The PDK used here is ASAP7 with modified .lib files: the timing, capacitance and power values were changed, while the .lef, .gds and wire RC files are unchanged. All results below are for the modified .lib, and differ from what the original PDK gives.

<file path="src/rtl/trx_req_queue.sv">
// trx_req_queue: AW/AR request FIFOs, DRAM burst chunking, write-beat
// credit gating and read/write arbitration for the RPC DRAM controller.
// Ports:
//   clk_i, rst_i                 clock, async active-high reset
//   aw_*_i / aw_ready_o          write request channel (byte addr, beats-1)
//   ar_*_i / ar_ready_o          read request channel (byte addr, beats-1)
//   w_push_i / w_credit_o        write beats entering SRAM / unreserved beats
//   aw_usage_o, ar_usage_o       address FIFO fill levels
//   trx_*                        one registered transaction to the command FSM

module trx_req_fifo #(
    parameter int Width = 8,
    parameter int Depth = 4,
    localparam int PtrW = $clog2(Depth),
    localparam int UsageW = PtrW + 1
) (
    input  logic              clk_i,
    input  logic              rst_i,
    input  logic              push_i,
    input  logic [Width-1:0]  data_i,
    input  logic              pop_i,
    output logic [Width-1:0]  data_o,
    output logic              empty_o,
    output logic              full_o,
    output logic [UsageW-1:0] usage_o
);
    logic [Width-1:0]  mem_q [Depth];
    logic [PtrW-1:0]   wr_q, wr_d;
    logic [PtrW-1:0]   rd_q, rd_d;
    logic [UsageW-1:0] cnt_q, cnt_d;

    always_comb begin
        wr_d  = wr_q;
        rd_d  = rd_q;
        cnt_d = cnt_q;
        if (push_i) wr_d = wr_q + PtrW'(1);
        if (pop_i)  rd_d = rd_q + PtrW'(1);
        if (push_i && !pop_i)      cnt_d = cnt_q + UsageW'(1);
        else if (!push_i && pop_i) cnt_d = cnt_q - UsageW'(1);
    end

    always_ff @(posedge clk_i or posedge rst_i) begin
        if (rst_i) begin
            wr_q  <= '0;
            rd_q  <= '0;
            cnt_q <= '0;
        end else begin
            wr_q  <= wr_d;
            rd_q  <= rd_d;
            cnt_q <= cnt_d;
        end
    end

    // Storage needs no reset: the counters define which entries are live.
    always_ff @(posedge clk_i) begin
        if (push_i) mem_q[wr_q] <= data_i;
    end

    assign data_o  = mem_q[rd_q];
    assign empty_o = (cnt_q == '0);
    assign full_o  = (cnt_q == UsageW'(Depth));
    assign usage_o = cnt_q;
endmodule

module trx_req_queue #(
    parameter int AxiAddrWidth  = 48,
    parameter int AxiLenWidth   = 8,
    parameter int DramAddrWidth = 20,
    parameter int DramLenWidth  = 6,
    parameter int DramDataWidth = 256,
    parameter int BufferDepth   = 4,
    parameter int DataBufBeats  = BufferDepth << DramLenWidth,
    parameter int ArbMode       = 0,
    parameter int StarveLimit   = 4,
    localparam int CreditW = $clog2(DataBufBeats) + 1,
    localparam int UsageW  = $clog2(BufferDepth) + 1
) (
    input  logic                     clk_i,
    input  logic                     rst_i,
    input  logic [AxiAddrWidth-1:0]  aw_addr_i,
    input  logic [AxiLenWidth-1:0]   aw_len_i,
    input  logic                     aw_valid_i,
    output logic                     aw_ready_o,
    input  logic [AxiAddrWidth-1:0]  ar_addr_i,
    input  logic [AxiLenWidth-1:0]   ar_len_i,
    input  logic                     ar_valid_i,
    output logic                     ar_ready_o,
    input  logic                     w_push_i,
    output logic [CreditW-1:0]       w_credit_o,
    output logic [UsageW-1:0]        aw_usage_o,
    output logic [UsageW-1:0]        ar_usage_o,
    output logic                     trx_valid_o,
    input  logic                     trx_ready_i,
    output logic                     trx_is_write_o,
    output logic [DramAddrWidth-1:0] trx_addr_o,
    output logic [DramLenWidth-1:0]  trx_len_o
);
    localparam int AlignPos = $clog2(DramDataWidth / 8);
    localparam int MaxBeats = 2 ** DramLenWidth;
    localparam int RemW     = AxiLenWidth + 1;
    localparam int BW       = (RemW > DramLenWidth + 1) ? RemW : DramLenWidth + 1;
    localparam int EntW     = DramAddrWidth + RemW;
    localparam int StW      = (StarveLimit > 0) ? $clog2(StarveLimit + 1) : 1;
    localparam logic [CreditW-1:0] CreditMax = CreditW'(DataBufBeats);

    typedef enum logic {IDLE, ISSUE} state_e;

    state_e                   state_q, state_d;
    logic [DramAddrWidth-1:0] addr_q, addr_d;
    logic [RemW-1:0]          rem_q, rem_d;
    logic [DramLenWidth-1:0]  len_q, len_d;
    logic                     wr_q, wr_d;
    logic [CreditW-1:0]       credit_q, credit_d;
    logic                     prefer_w_q, prefer_w_d;
    logic [StW-1:0]           starve_q, starve_d;

    logic [EntW-1:0] aw_ent, ar_ent, aw_head, ar_head, sel;
    logic            aw_empty, ar_empty, aw_full, ar_full;
    logic            aw_push, ar_push, aw_pop, ar_pop;
    logic            grant_w, hs, in_issue;
    logic [BW-1:0]   cb;

    // Chunk length for a given remaining beat count: min(rem, MaxBeats)-1.
    function automatic logic [DramLenWidth-1:0] chunk_len(
        input logic [RemW-1:0] beats
    );
        logic [BW-1:0] b;
        b = BW'(beats);
        if (b >= BW'(MaxBeats)) chunk_len = '1;
        else                    chunk_len = DramLenWidth'(b - BW'(1));
    endfunction

    assign aw_ent = {aw_addr_i[AlignPos +: DramAddrWidth],
                     RemW'(aw_len_i) + RemW'(1)};
    assign ar_ent = {ar_addr_i[AlignPos +: DramAddrWidth],
                     RemW'(ar_len_i) + RemW'(1)};

    // A pop from IDLE frees a slot in the same cycle, so a full FIFO
    // may still take a push then; pop depends only on registered state.
    assign aw_ready_o = !aw_full || aw_pop;
    assign ar_ready_o = !ar_full || ar_pop;
    assign aw_push    = aw_valid_i && aw_ready_o;
    assign ar_push    = ar_valid_i && ar_ready_o;

    trx_req_fifo #(.Width(EntW), .Depth(BufferDepth)) u_aw_fifo (
        .clk_i   (clk_i),
        .rst_i   (rst_i),
        .push_i  (aw_push),
        .data_i  (aw_ent),
        .pop_i   (aw_pop),
        .data_o  (aw_head),
        .empty_o (aw_empty),
        .full_o  (aw_full),
        .usage_o (aw_usage_o)
    );

    trx_req_fifo #(.Width(EntW), .Depth(BufferDepth)) u_ar_fifo (
        .clk_i   (clk_i),
        .rst_i   (rst_i),
        .push_i  (ar_push),
        .data_i  (ar_ent),
        .pop_i   (ar_pop),
        .data_o  (ar_head),
        .empty_o (ar_empty),
        .full_o  (ar_full),
        .usage_o (ar_usage_o)
    );

    assign in_issue    = (state_q == ISSUE);
    assign cb          = BW'(len_q) + BW'(1);
    assign trx_valid_o = in_issue && (!wr_q || credit_q >= CreditW'(cb));
    assign hs          = trx_valid_o && trx_ready_i;

    always_comb begin
        state_d    = state_q;
        addr_d     = addr_q;
        rem_d      = rem_q;
        len_d      = len_q;
        wr_d       = wr_q;
        prefer_w_d = prefer_w_q;
        starve_d   = starve_q;
        aw_pop     = 1'b0;
        ar_pop     = 1'b0;
        grant_w    = 1'b0;
        sel        = '0;
        unique case (state_q)
            IDLE: begin
                if (!aw_empty || !ar_empty) begin
                    if (!aw_empty && !ar_empty) begin
                        if (ArbMode == 0) grant_w = prefer_w_q;
                        else grant_w = (starve_q == StW'(StarveLimit));
                    end else begin
                        grant_w = !aw_empty;
                    end
                    aw_pop     = grant_w;
                    ar_pop     = !grant_w;
                    sel        = grant_w ? aw_head : ar_head;
                    addr_d     = sel[EntW-1 -: DramAddrWidth];
                    rem_d      = sel[RemW-1:0];
                    len_d      = chunk_len(sel[RemW-1:0]);
                    wr_d       = grant_w;
                    prefer_w_d = !grant_w;
                    if (grant_w)        starve_d = '0;
                    else if (!aw_empty) starve_d = starve_q + StW'(1);
                    state_d    = ISSUE;
                end
            end
            ISSUE: begin
                if (hs) begin
                    if (BW'(rem_q) > cb) begin
                        rem_d  = RemW'(BW'(rem_q) - cb);
                        addr_d = addr_q + DramAddrWidth'(MaxBeats);
                        len_d  = chunk_len(RemW'(BW'(rem_q) - cb));
                    end else begin
                        state_d = IDLE;
                    end
                end
            end
            default: state_d = IDLE;
        endcase
    end

    always_comb begin
        credit_d = credit_q;
        if (w_push_i)   credit_d = credit_d + CreditW'(1);
        if (hs && wr_q) credit_d = credit_d - CreditW'(cb);
    end

    always_ff @(posedge clk_i or posedge rst_i) begin
        if (rst_i) begin
            state_q    <= IDLE;
            addr_q     <= '0;
            rem_q      <= '0;
            len_q      <= '0;
            wr_q       <= 1'b0;
            credit_q   <= '0;
            prefer_w_q <= 1'b1;
            starve_q   <= '0;
        end else begin
            state_q    <= state_d;
            addr_q     <= addr_d;
            rem_q      <= rem_d;
            len_q      <= len_d;
            wr_q       <= wr_d;
            credit_q   <= credit_d;
            prefer_w_q <= prefer_w_d;
            starve_q   <= starve_d;
        end
    end

    assign w_credit_o     = credit_q;
    assign trx_is_write_o = in_issue && wr_q;
    assign trx_addr_o     = in_issue ? addr_q : '0;
    assign trx_len_o      = in_issue ? len_q : '0;

    // Upstream must never push a beat into a full write-data SRAM.
    a_credit_overflow: assert property (
        @(posedge clk_i) disable iff (rst_i)
        !(w_push_i && credit_q == CreditMax)
    );
endmodule

</file>
<file path="config.mk">
export PLATFORM = asap7
export DESIGN_NAME = trx_req_queue
export DESIGN_NICKNAME = d
export VERILOG_FILES = /design/src/rtl/trx_req_queue.sv
export SDC_FILE = /design/constraint.sdc
export NUM_CORES = 1
export LEC_CHECK = 0
export ABC_CLOCK_PERIOD_IN_PS = 910
export BC_NLDM_LIB_FILES = /design/modified/asap7sc7p5t_AO_RVT_FF_nldm_211120.lib /design/modified/asap7sc7p5t_INVBUF_RVT_FF_nldm_220122.lib /design/modified/asap7sc7p5t_OA_RVT_FF_nldm_211120.lib /design/modified/asap7sc7p5t_SIMPLE_RVT_FF_nldm_211120.lib /design/modified/asap7sc7p5t_SEQ_RVT_FF_nldm_220123.lib
export BUFFER_PORTS_ARGS = -buffer_cell BUFx3_ASAP7_75t_R
export CAP_MARGIN = 10
export CORE_MARGIN = 1
export CORE_UTILIZATION = 35
export CORNER = BC
export CTS_BUF_LIST = BUFx16f_ASAP7_75t_R
export CTS_CLUSTER_DIAMETER = 15
export DETAILED_ROUTE_END_ITERATION = 10
export GPL_ROUTABILITY_DRIVEN = 0
export GPL_TIMING_DRIVEN = 0
export SLEW_MARGIN = 40
export SYNTH_ARGS = -nofsm -noshare
export SYNTH_HDL_FRONTEND = slang
export SYNTH_HIERARCHICAL = 1
export SYNTH_MINIMUM_KEEP_SIZE = 0
export SYNTH_SLANG_ARGS = --single-unit
</file>
<file path="constraint.sdc">
# times in ps, capacitances in fF
create_clock -name clk_i -period 910 [get_ports clk_i]
set_clock_uncertainty 10 [all_clocks]
set_input_delay 273 -clock clk_i [delete_from_list [all_inputs] [get_ports clk_i]]
set_output_delay 273 -clock clk_i [all_outputs]
set_load 2 [all_outputs]
</file>
<file path="asap7_excerpts/config.mk">
# Some lines of asap7/config.mk
# A value set with ?= is a default, which the design's own settings replace.
export DONT_USE_CELLS          = *x1p*_ASAP7* *xp*_ASAP7*
export DONT_USE_CELLS          += SDF* ICG*
export PLACE_DENSITY ?= 0.60
export MIN_ROUTING_LAYER       ?= M2
export MIN_CLK_ROUTING_LAYER   ?= M4
export MAX_ROUTING_LAYER       ?= M7
</file>
<file path="asap7_excerpts/tech.lef">
# Some lines of asap7/lef/asap7_tech_1x_201209.lef
LAYER M2
  TYPE ROUTING ;
  DIRECTION HORIZONTAL ;
  WIDTH 0.018 ;
  PITCH 0.045 0.036 ;
END M2
LAYER M3
  TYPE ROUTING ;
  DIRECTION VERTICAL ;
  PITCH 0.036 ;
  WIDTH 0.018 ;
END M3
LAYER M4
  TYPE ROUTING ;
  DIRECTION HORIZONTAL ;
  PITCH 0.048 ;
  WIDTH 0.024 ;
END M4
LAYER M5
  TYPE ROUTING ;
  DIRECTION VERTICAL ;
  PITCH 0.048 ;
  WIDTH 0.024 ;
END M5
LAYER M6
  TYPE ROUTING ;
  DIRECTION HORIZONTAL ;
  PITCH 0.064 ;
  WIDTH 0.032 ;
END M6
LAYER M7
  TYPE ROUTING ;
  DIRECTION VERTICAL ;
  PITCH 0.064 ;
  WIDTH 0.032 ;
  TYPE ROUTING ;
  DIRECTION VERTICAL ;
END M7
# Some lines of asap7/lef/asap7sc7p5t_28_R_1x_220121a.lef
SITE asap7sc7p5t
  CLASS CORE ;
  SIZE 0.054 BY 0.270 ;
END asap7sc7p5t
</file>
<file path="asap7_excerpts/setRC.tcl">
# Some lines of asap7/setRC.tcl
# Resistance in kohm and capacitance in fF, per um of wire. Final timing uses extracted values instead.
set_layer_rc -layer M2 -resistance 4.62311E-02 -capacitance 1.84542E-01
set_layer_rc -layer M3 -resistance 3.63251E-02 -capacitance 1.53955E-01
set_layer_rc -layer M4 -resistance 2.03083E-02 -capacitance 1.89434E-01
set_layer_rc -layer M5 -resistance 1.93005E-02 -capacitance 1.71593E-01
set_layer_rc -layer M6 -resistance 1.18619E-02 -capacitance 1.76146E-01
set_layer_rc -layer M7 -resistance 1.25311E-02 -capacitance 1.47030E-01
set_wire_rc -signal -resistance 3.23151E-02 -capacitance 1.73323E-01
set_wire_rc -clock -resistance 5.13971E-02 -capacitance 1.44549E-01
</file>
<file path="asap7_excerpts/modified/cells.lib">
/* Modified .lib (not the original ASAP7 values) */
/* Excerpt of the modified library that the flow read. Cells: for some kinds of gate, the type with
   the most instances after synthesis of the first run. Some cells of the worst setup path after
   layout of the first run are included. Some of that path's arcs have their delay table, with only
   the index points near the path's slews and loads. Where several tables fit an arc's edges, the
   slowest sets its delay; tables that set no delay on this path are left out. The other tables are
   samples, cut to their first index points. Units and nominal conditions, the same in each file,
   are given once. Everything else is left out. */
/* /design/modified/asap7sc7p5t_AO_RVT_FF_nldm_211120.lib (modified) */
library (asap7sc7p5t_AO_RVT_FF_nldm_211120) {
  delay_model : table_lookup;
  capacitive_load_unit (1,ff);
  leakage_power_unit : "1pW";
  time_unit : "1ps";
  voltage_unit : "1V";
  input_threshold_pct_fall : 50;
  input_threshold_pct_rise : 50;
  nom_voltage : 0.77;
  output_threshold_pct_fall : 50;
  output_threshold_pct_rise : 50;
  slew_lower_threshold_pct_fall : 10;
  slew_lower_threshold_pct_rise : 10;
  slew_upper_threshold_pct_fall : 90;
  slew_upper_threshold_pct_rise : 90;
  lu_table_template (delay_template_7x7_x1) {
    variable_1 : input_net_transition;
    variable_2 : total_output_net_capacitance;
  }
  power_lut_template (power_template_7x7_x1) {
    variable_1 : input_transition_time;
    variable_2 : total_output_net_capacitance;
  }
  cell (AO21x1_ASAP7_75t_R) {
    area : 0.08748;
    leakage_power () {
      value : 173.872;
    }
    pin (Y) {
      direction : output;
      function : "(A1 * A2) + (B)";
      timing () {
        related_pin : "A1";
        timing_sense : positive_unate;
        timing_type : combinational;
        cell_rise (delay_template_7x7_x1) {
          index_1 ("5, 10, 20");
          index_2 ("0.72, 1.44, 2.88");
          values ( \
            "15.3819, 18.2195, 23.3021", \
            "16.4771, 19.3194, 24.3953", \
            "18.2905, 21.1848, 26.3146" \
          );
        }
      }
      internal_power () {
        related_pin : "B";
        when : "(!A1 * !A2)";
        rise_power (power_template_7x7_x1) {
          index_1 ("5, 10");
          index_2 ("0.72, 1.44");
          values ( \
            "0.171897, 0.179984", \
            "0.163643, 0.170298" \
          );
        }
      }
    }
    pin (A1) {
      direction : input;
      capacitance : 0.78741;
    }
    pin (A2) {
      direction : input;
      capacitance : 0.8054;
    }
    pin (B) {
      direction : input;
      capacitance : 0.805768;
    }
  }
}
/* /design/modified/asap7sc7p5t_INVBUF_RVT_FF_nldm_220122.lib (modified) */
library (asap7sc7p5t_INVBUF_RVT_FF_nldm_211120) {
  lu_table_template (delay_template_7x7_x1) {
    variable_1 : input_net_transition;
    variable_2 : total_output_net_capacitance;
  }
  cell (BUFx2_ASAP7_75t_R) {
    area : 0.0729;
    leakage_power () {
      value : 234.842;
    }
    pin (Y) {
      direction : output;
      function : "A";
    }
    pin (A) {
      direction : input;
      capacitance : 0.588583;
    }
  }
  cell (BUFx3_ASAP7_75t_R) {
    area : 0.08748;
    pin (Y) {
      direction : output;
      function : "A";
      timing () {
        related_pin : "A";
        timing_sense : positive_unate;
        timing_type : combinational;
        cell_rise (delay_template_7x7_x1) {
          index_1 ("40, 80");
          index_2 ("1.44, 2.88, 5.76");
          values ( \
            "24.6342, 26.8332, 30.5568", \
            "30.4927, 32.8395, 36.6635" \
          );
        }
      }
    }
    pin (A) {
      direction : input;
      capacitance : 0.707383;
    }
  }
  cell (INVx1_ASAP7_75t_R) {
    area : 0.04374;
    leakage_power () {
      value : 57.7307;
    }
    pin (Y) {
      direction : output;
      function : "!A";
      timing () {
        related_pin : "A";
        timing_sense : negative_unate;
        timing_type : combinational;
        cell_rise (delay_template_7x7_x1) {
          index_1 ("10, 20");
          index_2 ("1.44, 2.88, 5.76");
          values ( \
            "16.1412, 23.1623, 37.1456", \
            "21.2605, 29.5767, 43.5673" \
          );
        }
      }
    }
    pin (A) {
      direction : input;
      capacitance : 0.704227;
    }
  }
}
/* /design/modified/asap7sc7p5t_OA_RVT_FF_nldm_211120.lib (modified) */
library (asap7sc7p5t_OA_RVT_FF_nldm_211120) {
  lu_table_template (delay_template_7x7_x1) {
    variable_1 : input_net_transition;
    variable_2 : total_output_net_capacitance;
  }
  cell (OA211x2_ASAP7_75t_R) {
    area : 0.11664;
    leakage_power () {
      value : 171.397;
    }
    pin (Y) {
      direction : output;
      function : "(A1 * B * C) + (A2 * B * C)";
    }
    pin (A1) {
      direction : input;
      capacitance : 0.698104;
    }
    pin (A2) {
      direction : input;
      capacitance : 0.735841;
    }
    pin (B) {
      direction : input;
      capacitance : 0.563752;
    }
    pin (C) {
      direction : input;
      capacitance : 0.576967;
    }
  }
  cell (OAI21x1_ASAP7_75t_R) {
    area : 0.11664;
    pin (Y) {
      direction : output;
      function : "(!A1 * !A2) + (!B)";
      timing () {
        related_pin : "A2";
        timing_sense : negative_unate;
        timing_type : combinational;
        cell_rise (delay_template_7x7_x1) {
          index_1 ("40, 80");
          index_2 ("2.88, 5.76, 11.52");
          values ( \
            "41.3527, 57.8759, 87.3514", \
            "52.7663, 72.5582, 106.374" \
          );
        }
      }
      timing () {
        related_pin : "B";
        timing_sense : negative_unate;
        timing_type : combinational;
        when : "(!A1 * A2)";
        cell_fall (delay_template_7x7_x1) {
          index_1 ("40, 80");
          index_2 ("2.88, 5.76");
          values ( \
            "38.9078, 53.9066", \
            "49.4667, 68.8479" \
          );
        }
      }
    }
    pin (A1) {
      direction : input;
      capacitance : 1.59858;
    }
    pin (A2) {
      direction : input;
      capacitance : 1.39181;
    }
    pin (B) {
      direction : input;
      capacitance : 1.77877;
    }
  }
}
/* /design/modified/asap7sc7p5t_SIMPLE_RVT_FF_nldm_211120.lib (modified) */
library (asap7sc7p5t_SIMPLE_RVT_FF_nldm_250407) {
  lu_table_template (delay_template_7x7) {
    variable_1 : input_net_transition;
    variable_2 : total_output_net_capacitance;
  }
  power_lut_template (power_template_7x7) {
    variable_1 : input_transition_time;
    variable_2 : total_output_net_capacitance;
  }
  cell (AND2x2_ASAP7_75t_R) {
    area : 0.08748;
    cell_leakage_power : 198.315;
    leakage_power () {
      value : 198.315;
    }
    pin (Y) {
      direction : output;
      function : "(A * B)";
    }
    pin (A) {
      direction : input;
      capacitance : 0.627735;
    }
    pin (B) {
      direction : input;
      capacitance : 0.640482;
    }
  }
  cell (AND3x1_ASAP7_75t_R) {
    area : 0.08748;
    pin (Y) {
      direction : output;
      function : "(A * B * C)";
      timing () {
        related_pin : "C";
        timing_sense : positive_unate;
        timing_type : combinational;
        cell_fall (delay_template_7x7) {
          index_1 ("20, 40");
          index_2 ("0.72, 1.44, 2.88");
          values ( \
            "26.1983, 29.451, 35.3049", \
            "32.8149, 36.1853, 42.137" \
          );
        }
      }
    }
    pin (A) {
      direction : input;
      capacitance : 0.725187;
    }
    pin (B) {
      direction : input;
      capacitance : 0.679816;
    }
    pin (C) {
      direction : input;
      capacitance : 0.716413;
    }
  }
  cell (MAJx2_ASAP7_75t_R) {
    area : 0.13122;
    cell_leakage_power : 173.422;
    leakage_power () {
      value : 173.422;
    }
    pin (Y) {
      direction : output;
      function : "(A * B) + (A * C) + (B * C)";
      timing () {
        related_pin : "A";
        timing_sense : positive_unate;
        timing_type : combinational;
        cell_rise (delay_template_7x7) {
          index_1 ("5, 10, 20");
          index_2 ("1.44, 2.88");
          values ( \
            "26.1234, 30.1651", \
            "28.3939, 32.4293", \
            "32.8851, 36.9085" \
          );
        }
      }
    }
    pin (A) {
      direction : input;
      capacitance : 0.877918;
    }
    pin (B) {
      direction : input;
      capacitance : 1.66343;
    }
    pin (C) {
      direction : input;
      capacitance : 1.43249;
    }
  }
  cell (NAND2x1_ASAP7_75t_R) {
    area : 0.08748;
    cell_leakage_power : 100.771;
    leakage_power () {
      value : 100.771;
    }
    pin (Y) {
      direction : output;
      function : "(!A) + (!B)";
      timing () {
        related_pin : "A";
        timing_sense : negative_unate;
        timing_type : combinational;
        cell_rise (delay_template_7x7) {
          index_1 ("5, 10, 20");
          index_2 ("0.72, 1.44, 2.88");
          values ( \
            "14.3466, 18.0508, 25.2512", \
            "17.3789, 21.1052, 28.3546", \
            "22.7445, 27.1782, 34.7134" \
          );
        }
      }
    }
    pin (A) {
      direction : input;
      capacitance : 1.00345;
    }
    pin (B) {
      direction : input;
      capacitance : 1.00491;
    }
  }
  cell (NOR2x1_ASAP7_75t_R) {
    area : 0.08748;
    cell_leakage_power : 68.8093;
    leakage_power () {
      value : 68.8093;
    }
    pin (Y) {
      direction : output;
      function : "(!A * !B)";
      timing () {
        related_pin : "A";
        timing_sense : negative_unate;
        timing_type : combinational;
        cell_rise (delay_template_7x7) {
          index_1 ("5, 10, 20");
          index_2 ("0.72, 1.44");
          values ( \
            "8.85511, 11.3205", \
            "10.4457, 12.9898", \
            "12.4948, 15.5281" \
          );
        }
      }
      internal_power () {
        related_pin : "B";
        rise_power (power_template_7x7) {
          index_1 ("5, 10, 20");
          index_2 ("0.72, 1.44");
          values ( \
            "0.460394, 0.471034", \
            "0.448564, 0.457388", \
            "0.446474, 0.450951" \
          );
        }
      }
    }
    pin (A) {
      direction : input;
      capacitance : 1.12212;
    }
    pin (B) {
      direction : input;
      capacitance : 1.13732;
    }
  }
  cell (OR2x2_ASAP7_75t_R) {
    area : 0.08748;
    cell_leakage_power : 211.462;
    leakage_power () {
      value : 211.462;
    }
    pin (Y) {
      direction : output;
      function : "(A) + (B)";
      timing () {
        related_pin : "A";
        timing_sense : positive_unate;
        timing_type : combinational;
        cell_rise (delay_template_7x7) {
          index_1 ("5, 10, 20");
          index_2 ("1.44, 2.88, 5.76");
          values ( \
            "15.1407, 17.6373, 22.0386", \
            "16.7951, 19.2852, 23.6946", \
            "19.9131, 22.4031, 26.8008" \
          );
        }
      }
    }
    pin (A) {
      direction : input;
      capacitance : 0.57986;
    }
    pin (B) {
      direction : input;
      capacitance : 0.577762;
    }
  }
  cell (TIEHIx1_ASAP7_75t_R) {
    area : 0.04374;
    cell_leakage_power : 1.91131;
    leakage_power () {
      value : 1.91131;
    }
    pin (H) {
      direction : output;
      function : "1";
    }
  }
  cell (XNOR2x2_ASAP7_75t_R) {
    area : 0.16038;
    cell_leakage_power : 356.583;
    leakage_power () {
      value : 356.583;
    }
    pin (Y) {
      direction : output;
      function : "(A * B) + (!A * !B)";
      timing () {
        related_pin : "A";
        timing_sense : non_unate;
        timing_type : combinational;
        cell_rise (delay_template_7x7) {
          index_1 ("5, 10, 20");
          index_2 ("1.44, 2.88");
          values ( \
            "25.2971, 28.0633", \
            "26.7067, 29.4795", \
            "29.1737, 31.943" \
          );
        }
      }
    }
    pin (A) {
      direction : input;
      capacitance : 1.41773;
    }
    pin (B) {
      direction : input;
      capacitance : 1.32879;
    }
  }
}
/* /design/modified/asap7sc7p5t_SEQ_RVT_FF_nldm_220123.lib (modified) */
library (asap7sc7p5t_SEQ_RVT_FF_nldm_220123) {
  lu_table_template (delay_template_7x7) {
    variable_1 : input_net_transition;
    variable_2 : total_output_net_capacitance;
  }
  power_lut_template (passive_power_template_7x1) {
    variable_1 : input_transition_time;
  }
  cell (DFFASRHQNx1_ASAP7_75t_R) {
    area : 0.37908;
    pin (QN) {
      direction : output;
      function : "IQN";
      timing () {
        related_pin : "CLK";
        timing_sense : non_unate;
        timing_type : rising_edge;
        cell_fall (delay_template_7x7) {
          index_1 ("10, 20, 40");
          index_2 ("0.72, 1.44");
          values ( \
            "49.471, 54.5713", \
            "53.1138, 58.2061", \
            "58.509, 63.5969" \
          );
        }
      }
    }
    pin (CLK) {
      direction : input;
      capacitance : 0.669192;
    }
    pin (D) {
      direction : input;
      capacitance : 0.829161;
    }
    pin (RESETN) {
      direction : input;
      capacitance : 1.06787;
    }
    pin (SETN) {
      direction : input;
      capacitance : 1.54873;
    }
    ff (IQN,IQNN) {
      clear : "!SETN";
      clocked_on : "CLK";
      next_state : "!D";
      preset : "!RESETN";
    }
  }
  cell (DFFHQNx1_ASAP7_75t_R) {
    area : 0.2916;
    leakage_power () {
      value : 304.41;
    }
    pin (QN) {
      direction : output;
      function : "IQN";
    }
    pin (CLK) {
      direction : input;
      capacitance : 0.694273;
      internal_power () {
        when : "(!D * !QN)";
        fall_power (passive_power_template_7x1) {
          index_1 ("5, 10, 20");
          values ( \
            "0.693441, 0.687844, 0.682862" \
          );
        }
      }
    }
    pin (D) {
      direction : input;
      capacitance : 0.826395;
    }
    ff (IQN,IQNN) {
      clocked_on : "CLK";
      next_state : "!D";
    }
  }
}
</file>
(results with the modified .lib)
Word level (Yosys, flattened, before mapping)
Memory sizes are Yosys's and may differ from the RTL's.
Index checks and enable logic that the tools add are counted.
- output and inout bits: 45
- memories kept: 2
- word-level logic and storage cells: 111
- bits in writable memories: 232
- bits of input ports: 118
- register bits: 61
- reductions and logical operators: 31
- add/subtract/negate cells: 17
- bitwise gates (word level): 1
- order comparisons: 4
- equal/unequal tests: 5
- muxes and demuxes: 38
- memory list (name ; words ; width ; rd ports ; clocked after memory_dff ; wr ports ; RTL line ; source):
    u_ar_fifo.mem_q ; 4 ; 29 ; 1 ; 0 ; 1 ; 27 ; logic [Width-1:0] mem_q [Depth];
    u_aw_fifo.mem_q ; 4 ; 29 ; 1 ; 0 ; 1 ; 27 ;
- operators by type and width (cell ; count):
    $mux W20 ; 4
    $mux W9 ; 5
    $pmux W20 S2 ; 1
    $mux W6 ; 6
    $mux W29 ; 1
    $add A20 B7 Y20 const B ; 1
    $add A8 B1 Y9 const B ; 2
    $ge A9 B7 Y1 const B ; 2
    $pmux W9 S2 ; 1
    $sub A9 B7 Y9 ; 2
    $mux W1 ; 14
    $mux W3 ; 4
    $pmux W6 S2 ; 1
    $sub A6 B1 Y6 const B ; 2
    $logic_and A1 B1 Y1 ; 11
    $logic_not A1 Y1 ; 10
    $add A9 B1 Y9 const B ; 1
    $ge A9 B7 Y1 ; 1
    $gt A9 B7 Y1 ; 1
    $add A2 B1 Y2 const B ; 4
    $add A6 B1 Y7 const B ; 1
    $add A3 B1 Y3 const B ; 2
    $eq A3 B3 Y1 const B ; 2
    $logic_not A3 Y1 ; 2
    9 further kinds ; 15

Longest topological paths before layout
Gate-level depths: netlist of the first run.
- depth after elaboration: 15
- mapped depth: 14
- depth with buffers taken out: 11

Cells and area by module
The synthesis of the first run kept the hierarchy.
- modules (own cells, without submodules) (module ; sequential area each (µm²) ; instances ; cells an instance ; area an instance (µm²)):
    trx_req_fifo at u_ar_fifo ; 36.479 ; 1 ; 607 ; 82.494
    trx_req_fifo at u_aw_fifo ; 36.479 ; 1 ; 607 ; 81.823
    trx_req_queue ; 17.817 ; 1 ; 592 ; 72.667

Least setup slack after synthesis of the first run
Ideal clock, no wire load.
- path kind: input port to flip-flop
- from: input w_push_i
- to: register credit_q[6], in the netlist w_credit_o[6]
- buffers on the path: 1
- arrival time: 709.3 ps
- setup slack: 171.3 ps
- data required time: 880.7 ps
- stages on the path: 12
- setup time: 19.3 ps
- path through: BUFx2 > INVx1 > OA211x2 > AO21x1 > OA21x2 > MAJx2 > MAJx2 > FAx1 > FAx1 > XNOR2x2 > OR3x1 > XNOR2x2
- cells in the longest elaborated chain, start to end: 3
- ends and longest elaborated chain (what ; RTL line ; source):
    from (decl) ; 88 ; input logic w_push_i,
    $mux W9 * ; 225 ; if (w_push_i) credit_d = credit_d + CreditW'(1);
    $sub A9 B7 Y9 ; 226 ; if (hs && wr_q) credit_d = credit_d - CreditW'(cb);
    $mux W9 * ; 226 ;
    named net credit_d[6] ; 113 ; logic [CreditW-1:0] credit_q, credit_d;
    to (signal assigned) ; 245 ; credit_q <= credit_d;
    to (decl) ; 113 ;
Mark *: on every way through the listed nets, which the timed path passes. The rest lies on a longest branch.
A chain may end at the register's enable or synchronous reset.

Worst setup path in the final report of the first run
- from: register u_aw_fifo.cnt_q[1], in the netlist u_aw_fifo/usage_o[1]
- to: output aw_ready_o
- cells in the longest elaborated chain, start to end: 9
- elaborated cells between the ends (all ways): 12
- classes of those cells: eq/ne (1); mux (5); reduce/logical (6)
- ends and longest elaborated chain (what ; RTL line ; source):
    from (decl) ; 30 ; logic [UsageW-1:0] cnt_q, cnt_d;
    from (signal assigned) ; 50 ; cnt_q <= cnt_d;
    $logic_not A3 Y1 * ; 60 ; assign empty_o = (cnt_q == '0);
    named net aw_empty ; 118 ; logic aw_empty, ar_empty, aw_full, ar_full;
    $logic_not A1 Y1 * ; - ;
    $logic_and A1 B1 Y1 ; 189 ; if (!aw_empty && !ar_empty) begin
    $mux W1 ; 189 ;
    $mux W1 ; 188 ; if (!aw_empty || !ar_empty) begin
    $mux W1 ; 186 ; unique case (state_q)
    $mux W1 * ; 188 ;
    $mux W1 * ; 186 ;
    $logic_or A1 B1 Y1 * ; 140 ; assign aw_ready_o = !aw_full || aw_pop;
    to (decl) ; 83 ; output logic aw_ready_o,
Mark *: on every way through the listed nets, which the timed path passes. The rest lies on a longest branch. The select of a mux whose other input is x is not followed.

Use of the excerpt's cells after synthesis of the first run
- cells by type (cell type ; count ; total area (µm²)):
    AO21x1 ; 311 ; 27.206
    NOR2x1 ; 283 ; 24.757
    DFFHQNx1 ; 232 ; 67.651
    INVx1 ; 118 ; 5.161
    NAND2x1 ; 101 ; 8.835
    OA211x2 ; 82 ; 9.564
    OR2x2 ; 74 ; 6.474
    OAI21x1 ; 68 ; 7.932
    DFFASRHQNx1 ; 61 ; 23.124
    BUFx2 ; 57 ; 4.155
    XNOR2x2 ; 55 ; 8.821
    AND2x2 ; 44 ; 3.849
    AND3x1 ; 25 ; 2.187
    BUFx3 ; 25 ; 2.187
    MAJx2 ; 7 ; 0.919
    TIEHIx1 ; 3 ; 0.131
    other types (31) ; 260 ; 34.030
    all cells ; 1806 ; 236.983

Cell delays on the worst setup path of the routed design of the first run
Loads are pin plus wire capacitance. Wire resistance can move a delay away from a plain table lookup.
- path kind: flip-flop to output port
- launch clock arrival: 73.3 ps
- arcs (cell type ; pins ; edges ; wire delay to the input (ps) ; input slew (ps) ; load (fF) ; arc delay (ps) ; output arrival (ps)):
    DFFASRHQNx1 ; CLK -> QN ; rise -> fall ; 0.0 ; 17.8 ; 0.60 ; 51.4 ; 124.8
    BUFx2 ; A -> Y ; fall -> fall ; 0.0 ; 17.3 ; 6.12 ; 29.8 ; 154.6
    AND3x1 ; C -> Y ; fall -> fall ; 0.8 ; 24.4 ; 1.70 ; 31.9 ; 187.3
    INVx1 ; A -> Y ; fall -> rise ; 0.1 ; 19.4 ; 3.43 ; 31.7 ; 219.2
    OAI21x1 ; B -> Y ; rise -> fall ; 0.2 ; 45.1 ; 3.88 ; 45.6 ; 265.0
    BUFx2 ; A -> Y ; fall -> fall ; 0.2 ; 59.5 ; 10.73 ; 48.1 ; 313.3
    BUFx2 ; A -> Y ; fall -> fall ; 1.4 ; 41.7 ; 11.89 ; 46.0 ; 360.6
    BUFx2 ; A -> Y ; fall -> fall ; 0.8 ; 44.5 ; 12.03 ; 46.4 ; 407.8
    OAI21x1 ; A2 -> Y ; fall -> rise ; 1.3 ; 45.4 ; 3.00 ; 43.3 ; 452.4
    BUFx3 ; A -> Y ; rise -> rise ; 1.2 ; 65.4 ; 2.19 ; 29.5 ; 483.0
- arrival time: 483.2 ps
- data required time: 627.0 ps
- setup slack: 143.8 ps

(results with the modified .lib)
==> results by group, run 1 <==
Routing
  • Vias per cell: 7.20
  • Post-route ant nets: 0
  • Via count: 16,168
  • 1st-iter DRT viols: 321
  • Final WL: 5.72 mm
  • Avg WL per Cell: 2.55 um
  • First-pass detailed-route iteration total: 4
  • DRC violations left: 0

CTS
  • Max Root-Sink Buffers: 3
  • CTS tree: done
  • CTS root buf: BUFx16f
  • TritonCTS buffer count: 19
  • Post_cts resized: 0
  • Skew-Pair Late Insertion Delay: 77 ps
  • Setup bufs post-CTS: 0
  • Clock sinks: 293
  • H-tree depth: 1
  • Hold Buf Count CTS: 0
  • Clk slew on worst S/H paths: 19 ps

Place
  • Post-placement cell count: 2,214
  • Port Buffers: 105
  • Setup WS pre-CTS: 147 ps
  • DP HPWL: 4.27 mm

Worst setup path
  • Arr. time, crit path: 483 ps
  • Worst Setup Start Kind: register
  • Setup CP Type: register to output pin
  • CP endpoint kind: output pin
  • Worst reg2reg path depth: 13
  • FF-to-FF End: addr_q[16]
  • Flop-to-flop setup slack: 281 ps
  • Origin of the critical flop-to-flop path: len_q[0]
  • Crit Path Max Fanout: 10
  • Worst endpoint required time: 627 ps
  • Worst setup path startpoint: u_aw_fifo/usage_o[1]

Final layout
  • Synthesis-to-finish area growth: 11.3%
  • Most common cell after layout, fill and taps aside: AO21x1
  • Cell Count, Final, Fillers Out: 2,245
  • Ant. Diodes: 0
  • Fill count: 3,263
  • Register area: 90.8 sq um
  • Most frequent cells in the layout: AO21x1 (311), NOR2x1 (283), DFFHQNx1 (232), BUFx3 (130), INVx1 (120)
  • Core Util, Final: 0.392
  • Share of layout cells above drive strength 1: 0.324
  • Multi-input combinational cell area: 125 sq um
  • Final #Nets: 2,116

Run status
  • Status: complete, no violations

Run
  • # Max-Cap Violations: 0

Logic synthesis
  • FF+latch count, synth: 293
  • Seq/Total Area, Yosys: 0.383
  • Mapped Area: 237 sq um
  • Top FF cell, synth: DFFHQNx1
  • Top post-synthesis cells by area: DFFHQNx1 (29%), AO21x1 (11%), NOR2x1 (10%), DFFASRHQNx1 (9.8%), OA211x2 (4.0%)
  • Synth cell types: 47
  • Yosys top cell area share: 0.285
  • Post-Syn Area per Cell: 0.131 sq um
  • Ys Warns: 34
  • Dominant cell type by area after synthesis: DFFHQNx1
  • Synth async-reset ratio: 0.208
  • Syn Inst Count: 1,806

STA
  • Worst relative slew slack: 0.624
  • Setup violators final: 0
  • Final Max Tran Viols: 0
  • Final period utilization: 0.842
  • Setup_tns: 0 ps
  • Final worst slack: 144 ps
  • RSZ-0062 raised after global routing: false
  • Fin. Hold Viols: 0
  • FMAX: 1310 MHz
  • Least-Margin Pin Slew: 120 ps
  • Post-route minimum period: 766 ps

Power and ir drop
  • Cell leakage power: 336 nW
  • VDD IR max: 4.12 mV
  • Pwr Density: 16,000 nW/um^2

GRT
  • Total track usage: 0.0856
  • First-pass GRT wire length: 8.55 mm
  • Largest net degree at the start of global routing: 22
  • GR Overflow Total: 0
  • Vias in the first global route: 14,885

Floorplanning
  • Die area: 785 sq um
  • IO Pins: 163
  • Core Footprint: 673 sq um
  • Rows: 96
  • Die W: 28.0 um
  • Die H: 28.0 um
  • Effective utilization at floorplan: 0.352

Min path
  • HP Class: register to register
  • Hold EP: prefer_w_q
  • Worst hold start: prefer_w_q
  • Hold depth: 1
[cells by family after synthesis]
family,synth area share
flops,0.383
other cells,0.000554
simple gates,0.224
xor+xnor,0.0453
compound gates,0.249
buf+inv,0.0903
fa+ha+maj,0.00732
[registers in the layout (all words and copies together) (netlist names), 2 cells and up]
register / flops
addr_q: 20
u_aw_fifo/rd_q: 2
u_ar_fifo/wr_q: 2
rem_q: 9
u_ar_fifo/usage_o: 3
u_ar_fifo/mem_q: 116
u_ar_fifo/rd_q: 2
w_credit_o: 9
u_aw_fifo/wr_q: 2
u_aw_fifo/usage_o: 3
u_aw_fifo/mem_q: 116
len_q: 6
[worst max path at each step]
stage               endpoint  slack [ps]  depth (start not counted)
2_1_floorplan  w_credit_o[6]         171                         12
6_report          aw_ready_o         144                          9
5_1_grt           aw_ready_o         114                          9
3_5_place_dp   w_credit_o[6]         147                         12
4_1_cts           aw_ready_o         135                          9
3_3_place_gp   w_credit_o[6]         151                         12
[metal layers]
layer / GRT usage / wire length, um / vias to the layer above / part of all wire
M6: 0 / 0 / 0 / 0
M3: 0.176 / 2780 / 768 / 0.49
M4: 0.0200 / 466 / 98 / 0.082
M5: 0.0123 / 108 / 0 / 0.019
M2: 0.207 / 2360 / 9008 / 0.41
M1: - / - / 6294 / -
M7: 0 / 0 / - / 0
[through the flow]
stage	power [mW]	hold WS, ps	cell area (sq um)
after global placement	3.72	45.5	256
after CTS	4.24	46.7	264
final	4.23	46.9	264
after floorplan	3.39	43.6	240
after global routing	4.35	47.9	264
after detailed placement	3.74	46.5	257
[power by group]
group          switching [mW]  internal [mW]
sequential              0.216          0.878
combinational            1.19           1.43
clock                   0.224          0.282
[cell type report]
class / count / area share
inverter: 128 / 0.0223
clock buffer: 19 / 0.0231
buffer: 131 / 0.0590
tie: 61 / 0.0101
multi-input combinational: 1251 / 0.473
tap: 241 / 0.0266
clock inverter: 12 / 0.00459
timing repair buffer: 109 / 0.0378
sequential: 293 / 0.344
[cell usage after synthesis (25+ instances only)]
| master | number |
|---|---|
| XNOR2x2 | 55 |
| DFFHQNx1 | 232 |
| OA21x2 | 34 |
| BUFx6f | 25 |
| OR2x2 | 74 |
| OA211x2 | 82 |
| OAI21x1 | 68 |
| AND3x1 | 25 |
| INVx1 | 118 |
| AND2x2 | 44 |
| DFFASRHQNx1 | 61 |
| BUFx3 | 25 |
| OR3x1 | 31 |
| AO21x2 | 43 |
| NOR2x1 | 283 |
| BUFx2 | 57 |
| NAND2x1 | 101 |
| AO21x1 | 311 |
[critical path, stage by stage (launching register included)]
cell,delay [ps]
DFFASRHQNx1,51
BUFx2,30
AND3x1,32
INVx1,32
OAI21x1,46
BUFx2,48
BUFx2,46
BUFx2,46
OAI21x1,43
BUFx3,29
Note: power is estimated with default switching activity, not from simulation.
==> run 2, diff against run 1 <==
--- a/config.mk
+++ b/config.mk
@@ -5,7 +5,8 @@
 export SDC_FILE = /design/constraint.sdc
 export NUM_CORES = 1
 export LEC_CHECK = 0
-export ABC_CLOCK_PERIOD_IN_PS = 910
+export ABC_AREA = 1
+export ABC_CLOCK_PERIOD_IN_PS = 670
 export BC_NLDM_LIB_FILES = /design/modified/asap7sc7p5t_AO_RVT_FF_nldm_211120.lib /design/modified/asap7sc7p5t_INVBUF_RVT_FF_nldm_220122.lib /design/modified/asap7sc7p5t_OA_RVT_FF_nldm_211120.lib /design/modified/asap7sc7p5t_SIMPLE_RVT_FF_nldm_211120.lib /design/modified/asap7sc7p5t_SEQ_RVT_FF_nldm_220123.lib
 export BUFFER_PORTS_ARGS = -buffer_cell BUFx3_ASAP7_75t_R
 export CAP_MARGIN = 10
==> constraint.sdc (replaced) <==
# times in ps, capacitances in fF
create_clock -name clk_i -period 670 [get_ports clk_i]
set_clock_uncertainty 10 [all_clocks]
set_input_delay 201 -clock clk_i [delete_from_list [all_inputs] [get_ports clk_i]]
set_output_delay 201 -clock clk_i [all_outputs]
set_load 2 [all_outputs]
(results with the modified .lib)
==> results by group, run 2 <==
CTS
  • Clock sinks: 293
  • CTS root buf: BUFx16f
  • Skew-Pair Late Insertion Delay: 77 ps
  • Clk slew on worst S/H paths: 20 ps
  • TritonCTS buffer count: 19
  • CTS tree: done
  • H-tree depth: 1
  • Hold Buf Count CTS: 0
  • Max Root-Sink Buffers: 3

Final layout
  • Final Instance Area: 287 sq um
  • Fill count: 3,750
  • Most frequent cells in the layout: NOR2x1 (578), INVx1 (373), AOI21x1 (240), DFFHQNx1 (232), NAND2x1 (142)
  • Synthesis-to-finish area growth: 10.3%
  • Final #Nets: 2,486
  • Share of layout cells above drive strength 1: 0.189
  • Ant. Diodes: 0
  • Most common cell after layout, fill and taps aside: NOR2x1
  • Largest regs: u_ar_fifo/mem_q (116), u_aw_fifo/mem_q (116), addr_q (20)

Power and ir drop
  • VDD IR max: 7.82 mV
  • Total chip power: 5.50 mW
  • Cell leakage power: 329 nW
  • Pwr Density: 19,200 nW/um^2

STA
  • Final Max Tran Viols: 0
  • Final period utilization: 0.961
  • Fin. Hold Viols: 0
  • FMAX: 1550 MHz
  • Setup violators final: 0
  • Setup_tns: 0 ps
  • RSZ-0062 raised after global routing: false
  • Worst relative slew slack: 0.551
  • Post-route minimum period: 644 ps
  • Least-Margin Pin Slew: 144 ps
  • Hold_ws: 49.7 ps

Place
  • DP HPWL: 4.45 mm
  • Port Buffers: 106
  • Dpl cell area: 280 sq um

Worst setup path
  • Crit Path Max Fanout: 19
  • FF-to-FF End: u_ar_fifo/mem_q[3][23]
  • Worst endpoint required time: 459 ps
  • Origin of the critical flop-to-flop path: u_ar_fifo/usage_o[0]
  • Flop-to-flop setup slack: 60 ps
  • Worst reg2reg path depth: 14
  • Worst Setup Start Kind: register
  • Worst setup path startpoint: u_ar_fifo/usage_o[0]
  • Arr. time, crit path: 433 ps
  • Setup CP Type: register to output pin
  • CP endpoint kind: output pin
  • Critical Path Sink: ar_ready_o

GRT
  • First-pass GRT wire length: 8.88 mm
  • GR Overflow Total: 0
  • Total track usage: 0.0814
  • Vias in the first global route: 16,061
  • Largest net degree at the start of global routing: 29

Logic synthesis
  • Synth async-reset ratio: 0.208
  • Dominant cell type by area after synthesis: DFFHQNx1
  • Top post-synthesis cells by area: DFFHQNx1 (26%), NOR2x1 (19%), AOI21x1 (11%), DFFASRHQNx1 (8.9%), INVx1 (6.2%)
  • Top-count cell post-synth: NOR2x1
  • Yosys top cell area share: 0.260
  • Mapped Area: 260 sq um
  • Seq/Total Area, Yosys: 0.349
  • Post-synth top cells: NOR2x1 (578), INVx1 (371), AOI21x1 (240), DFFHQNx1 (232), NAND2x1 (142)
  • Ys Warns: 34
  • Top FF cell, synth: DFFHQNx1
  • FF+latch count, synth: 293
  • Post-Syn Area per Cell: 0.119 sq um
  • Syn Inst Count: 2,178
  • Synth cell types: 36

Routing
  • Via count: 16,980
  • Post-route ant nets: 0
  • DRC violations left: 0
  • Avg WL per Cell: 2.23 um
  • First-pass detailed-route iteration total: 4
  • Vias per cell: 6.47
  • Final WL: 5.86 mm
  • 1st-iter DRT viols: 306

Floorplanning
  • Rows: 100
  • Die W: 29.3 um
  • Die H: 29.3 um
  • Core Footprint: 735 sq um
  • Die area: 856 sq um
  • IO Pins: 163
  • Effective utilization at floorplan: 0.354

Run status
  • Status: complete, no violations

Min path
  • HP Class: register to register

Run
  • # Max-Cap Violations: 0
## run 2: cell types whose count changed in the layout (fill, tap and decap cells not counted), moves of 54 or more
| cell | delta |
|---|---|
| AOI22x1 | +59 |
| OR2x2 | -54 |
| AOI21x1 | +224 |
| INVx1 | +253 |
| AO21x1 | -197 |
| OA211x2 | -82 |
| NOR2x1 | +295 |
| OAI21x1 | -55 |
## run 2: how the worst min path moves through the flow
stage | start | slack (ps) | cells after the start | end
floorplan | rem_q[0] | 46 | 1 | rem_q[0]
global placement | rem_q[0] | 49 | 1 | rem_q[0]
detailed placement | rem_q[0] | 50 | 1 | rem_q[0]
CTS | rem_q[0] | 51 | 1 | rem_q[0]
global route | rem_q[8] | 52 | 1 | rem_q[8]
finish | rem_q[0] | 50 | 1 | rem_q[0]
## run 2: cell families (layout without fill, tap and decap cells)
logic type / count (synthesis) / after routing / share of synthesized area
and+or+nand+nor: 858 / 858 / 0.304
buffers and inverters: 501 / 640 / 0.107
AOI/OAI and AO/OA: 458 / 458 / 0.200
DFF: 293 / 293 / 0.349
xor gates and xnor gates: 58 / 58 / 0.0358
adders and majority gates: 7 / 7 / 0.00465
other: 3 / 61 / 0.000505
## run 2: stage by stage
step	std cells	utilization	setup WS, ps
after floorplan	2236	-	102
after global placement	2593	0.380	12.5
after detailed placement	2596	0.381	6.92
after CTS	2626	0.390	5.50
after global routing	2626	0.390	7.56
final	2626	0.390	25.8
## run 2: layer usage
layer | track usage | wire (um) | vias to the layer above
M3 | 0.170 | 2890 | 600
M1 | - | - | 6929
M4 | 0.0181 | 382 | 99
M6 | 0 | 0 | 0
M5 | 0.0143 | 157 | 0
M2 | 0.192 | 2430 | 9352
M7 | 0 | 0 | -
## run 2: report_power, final
| group | leakage (nW) | switching [mW] | internal, mW | total, mW |
|---|---|---|---|---|
| registers | 84.5 | 0.158 | 1.19 | 1.35 |
| logic | 227 | 2.07 | 1.40 | 3.47 |
| clock network | 17.8 | 0.300 | 0.380 | 0.681 |
| total | 329 | 2.53 | 2.97 | 5.50 |
## run 2: repair_timing
item                                   in CTS  in global routing
pin swaps                                   1                  0
setup buffers                               1                  0
endpoints found under the hold margin       0                  0
gates resized for setup                     2                  1
setup endpoints to repair                   2                  1
## run 2: final cells by class
type	count	area [sq um]	area share
multi-input cells	1381	141	0.493
flip-flops and latches	293	90.8	0.316
tie cells	61	2.67	0.00930
repair buffers	110	9.97	0.0348
well taps	251	7.32	0.0255
clock buffers	19	6.09	0.0212
inverters	380	16.8	0.0587
plain buffers	118	10.8	0.0375
clock inverters	13	1.08	0.00376
## run 2: worst max-delay path, stage by stage, from the launching register on
cell         delay [ps]
DFFASRHQNx1          76
AND3x2               56
INVx1                17
AO21x1               38
INVx2                35
BUFx2                64
OAI21x1              33
BUFx3                30
==> run 3, diff against run 2 <==
--- a/config.mk
+++ b/config.mk
@@ -10,7 +10,7 @@
 export BC_NLDM_LIB_FILES = /design/modified/asap7sc7p5t_AO_RVT_FF_nldm_211120.lib /design/modified/asap7sc7p5t_INVBUF_RVT_FF_nldm_220122.lib /design/modified/asap7sc7p5t_OA_RVT_FF_nldm_211120.lib /design/modified/asap7sc7p5t_SIMPLE_RVT_FF_nldm_211120.lib /design/modified/asap7sc7p5t_SEQ_RVT_FF_nldm_220123.lib
 export BUFFER_PORTS_ARGS = -buffer_cell BUFx3_ASAP7_75t_R
 export CAP_MARGIN = 10
-export CORE_MARGIN = 1
+export CORE_MARGIN = 1.2
 export CORE_UTILIZATION = 35
 export CORNER = BC
 export CTS_BUF_LIST = BUFx16f_ASAP7_75t_R
(results with the modified .lib)
==> results by group, run 3 (synthesis gave the netlist of run 2 again) <==
Run status
  • Status: complete, no violations

Routing
  • M4 WL post-DR: 307 um
  • Post-route ant nets: 0
  • Wire length on M3: 2.86 mm
  • DRT M2 WL: 2.54 mm
  • 1st-iter DRT viols: 224
  • DRC violations left: 0
  • First-pass detailed-route iteration total: 4
  • Vias per cell: 6.46
  • Avg WL per Cell: 2.22 um
  • Final WL: 5.85 mm
  • Via count: 16,983

Worst setup path
  • Cell count along the critical path: 7
  • Worst path top cell family by delay: buffers and inverters
  • CP endpoint kind: output pin
  • Worst reg2reg path depth: 14
  • Worst setup path startpoint: u_ar_fifo/usage_o[0]
  • Critical Path Sink: ar_ready_o
  • Origin of the critical flop-to-flop path: u_ar_fifo/usage_o[0]
  • FF-to-FF End: u_ar_fifo/mem_q[1][24]
  • Setup CP Type: register to output pin
  • Worst Setup Start Kind: register
  • Buffers & Inverters on Critical Path: 4
  • Flop-to-flop setup slack: 64 ps
  • Delay of the slowest critical-path stage: 75 ps
  • Arr. time, crit path: 433 ps
  • CP cell instances: AND3x1 -> INVx1 -> AO21x1 -> INVx2 -> BUFx2 -> OAI21x1 -> BUFx3
  • Crit-path slowest cell: DFFASRHQNx1
  • Crit Path Max Fanout: 19
  • Worst endpoint required time: 459 ps

STA
  • RSZ-0062 raised after global routing: false
  • Final Max Tran Viols: 0
  • Least-Margin Pin Slew: 148 ps
  • Final period utilization: 0.962
  • FMAX: 1550 MHz
  • Setup violators final: 0
  • Post-route minimum period: 644 ps
  • Setup_tns: 0 ps
  • Fin. Hold Viols: 0
  • Worst relative slew slack: 0.539
  • Hold_ws: 48.9 ps

Power and ir drop
  • VDD IR max: 6.24 mV
  • Cell leakage power: 331 nW
  • Total chip power: 5.56 mW
  • Pwr Density: 19,300 nW/um^2

CTS
  • TritonCTS buffer count: 20
  • Skew-Pair Late Insertion Delay: 76 ps
  • Clk slew on worst S/H paths: 18 ps
  • Clock sinks: 293
  • CTS tree: done
  • CTS root buf: BUFx16f
  • Max Root-Sink Buffers: 3
  • H-tree depth: 1
  • Setup bufs post-CTS: 0

Place
  • Port Buffers: 106
  • DP HPWL: 4.46 mm

Floorplanning
  • Die W: 29.7 um
  • Rows: 100
  • Die H: 29.7 um
  • Die area: 880 sq um
  • Effective utilization at floorplan: 0.355
  • Core Footprint: 733 sq um
  • IO Pins: 163

GRT
  • First-pass GRT wire length: 8.92 mm
  • GR Overflow Total: 0
  • M3 Usage GRT: 0.163
  • Largest net degree at the start of global routing: 29
  • GR Layer Usage M2: 0.190
  • Most Crowded Layer GR: M2
  • Vias in the first global route: 16,048
  • Global Route M4 Usage: 0.0141
  • Total track usage: 0.0788

Final layout
  • Most common cell after layout, fill and taps aside: NOR2x1
  • Final #Nets: 2,486
  • Share of layout cells above drive strength 1: 0.190
  • Synthesis-to-finish area growth: 10.8%
  • Largest regs: u_ar_fifo/mem_q (116), u_aw_fifo/mem_q (116), addr_q (20)
  • Ant. Diodes: 0
  • Most frequent cells in the layout: NOR2x1 (578), INVx1 (372), AOI21x1 (240), DFFHQNx1 (232), NAND2x1 (142)

Run
  • # Max-Cap Violations: 0

Min path
  • HP Class: register to register
[run 3: metrics by stage]
step	area, sq um	setup WS, ps	std cells	util
4_1_cts	288	4.79	2629	0.393
6_report	288	25.8	2629	0.393
5_1_grt	288	7.81	2629	0.393
3_3_place_gp	279	32.8	2593	0.381
3_5_place_dp	280	29.7	2596	0.382
2_1_floorplan	263	102	2236	-
[run 3: worst min path at each step]
stage                     cells past startpoint  endpoint     start  slack, ps
after floorplan                               1  rem_q[0]  rem_q[0]         46
after global placement                        1  rem_q[0]  rem_q[0]         49
after detailed placement                      1  rem_q[0]  rem_q[0]         49
after CTS                                     1  rem_q[0]  rem_q[0]         49
after global routing                          1  rem_q[0]  rem_q[0]         52
final                                         1  rem_q[0]  rem_q[0]         49
[run 3: layout make-up]
cell class / count / area (sq um)
Inverter: 380 / 16.8
Tie cell: 61 / 2.67
Clock buffer: 21 / 6.74
Buffer: 118 / 10.8
Clock inverter: 15 / 1.65
Fill cell: 3682 / 445
Timing Repair Buffer: 109 / 9.97
Multi-Input combinational cell: 1381 / 141
Sequential cell: 293 / 90.8
Tap cell: 251 / 7.32
[run 3: routing by layer]
layer,vias to the layer above,share of wire
M6,0,0
M3,594,0.49
M4,90,0.052
M2,9367,0.43
M5,0,0.024
M7,-,0
M1,6932,-
[run 3: what timing repair did]
action	in CTS	in global routing
setup endpoints to repair	2	1
hold buffers	0	0
resized for setup	1	1
[run 3: power by group]
group | internal (mW) | switching (mW) | total [mW]
combinational | 1.40 | 2.07 | 3.47
clock | 0.424 | 0.317 | 0.741
sequential | 1.19 | 0.157 | 1.35
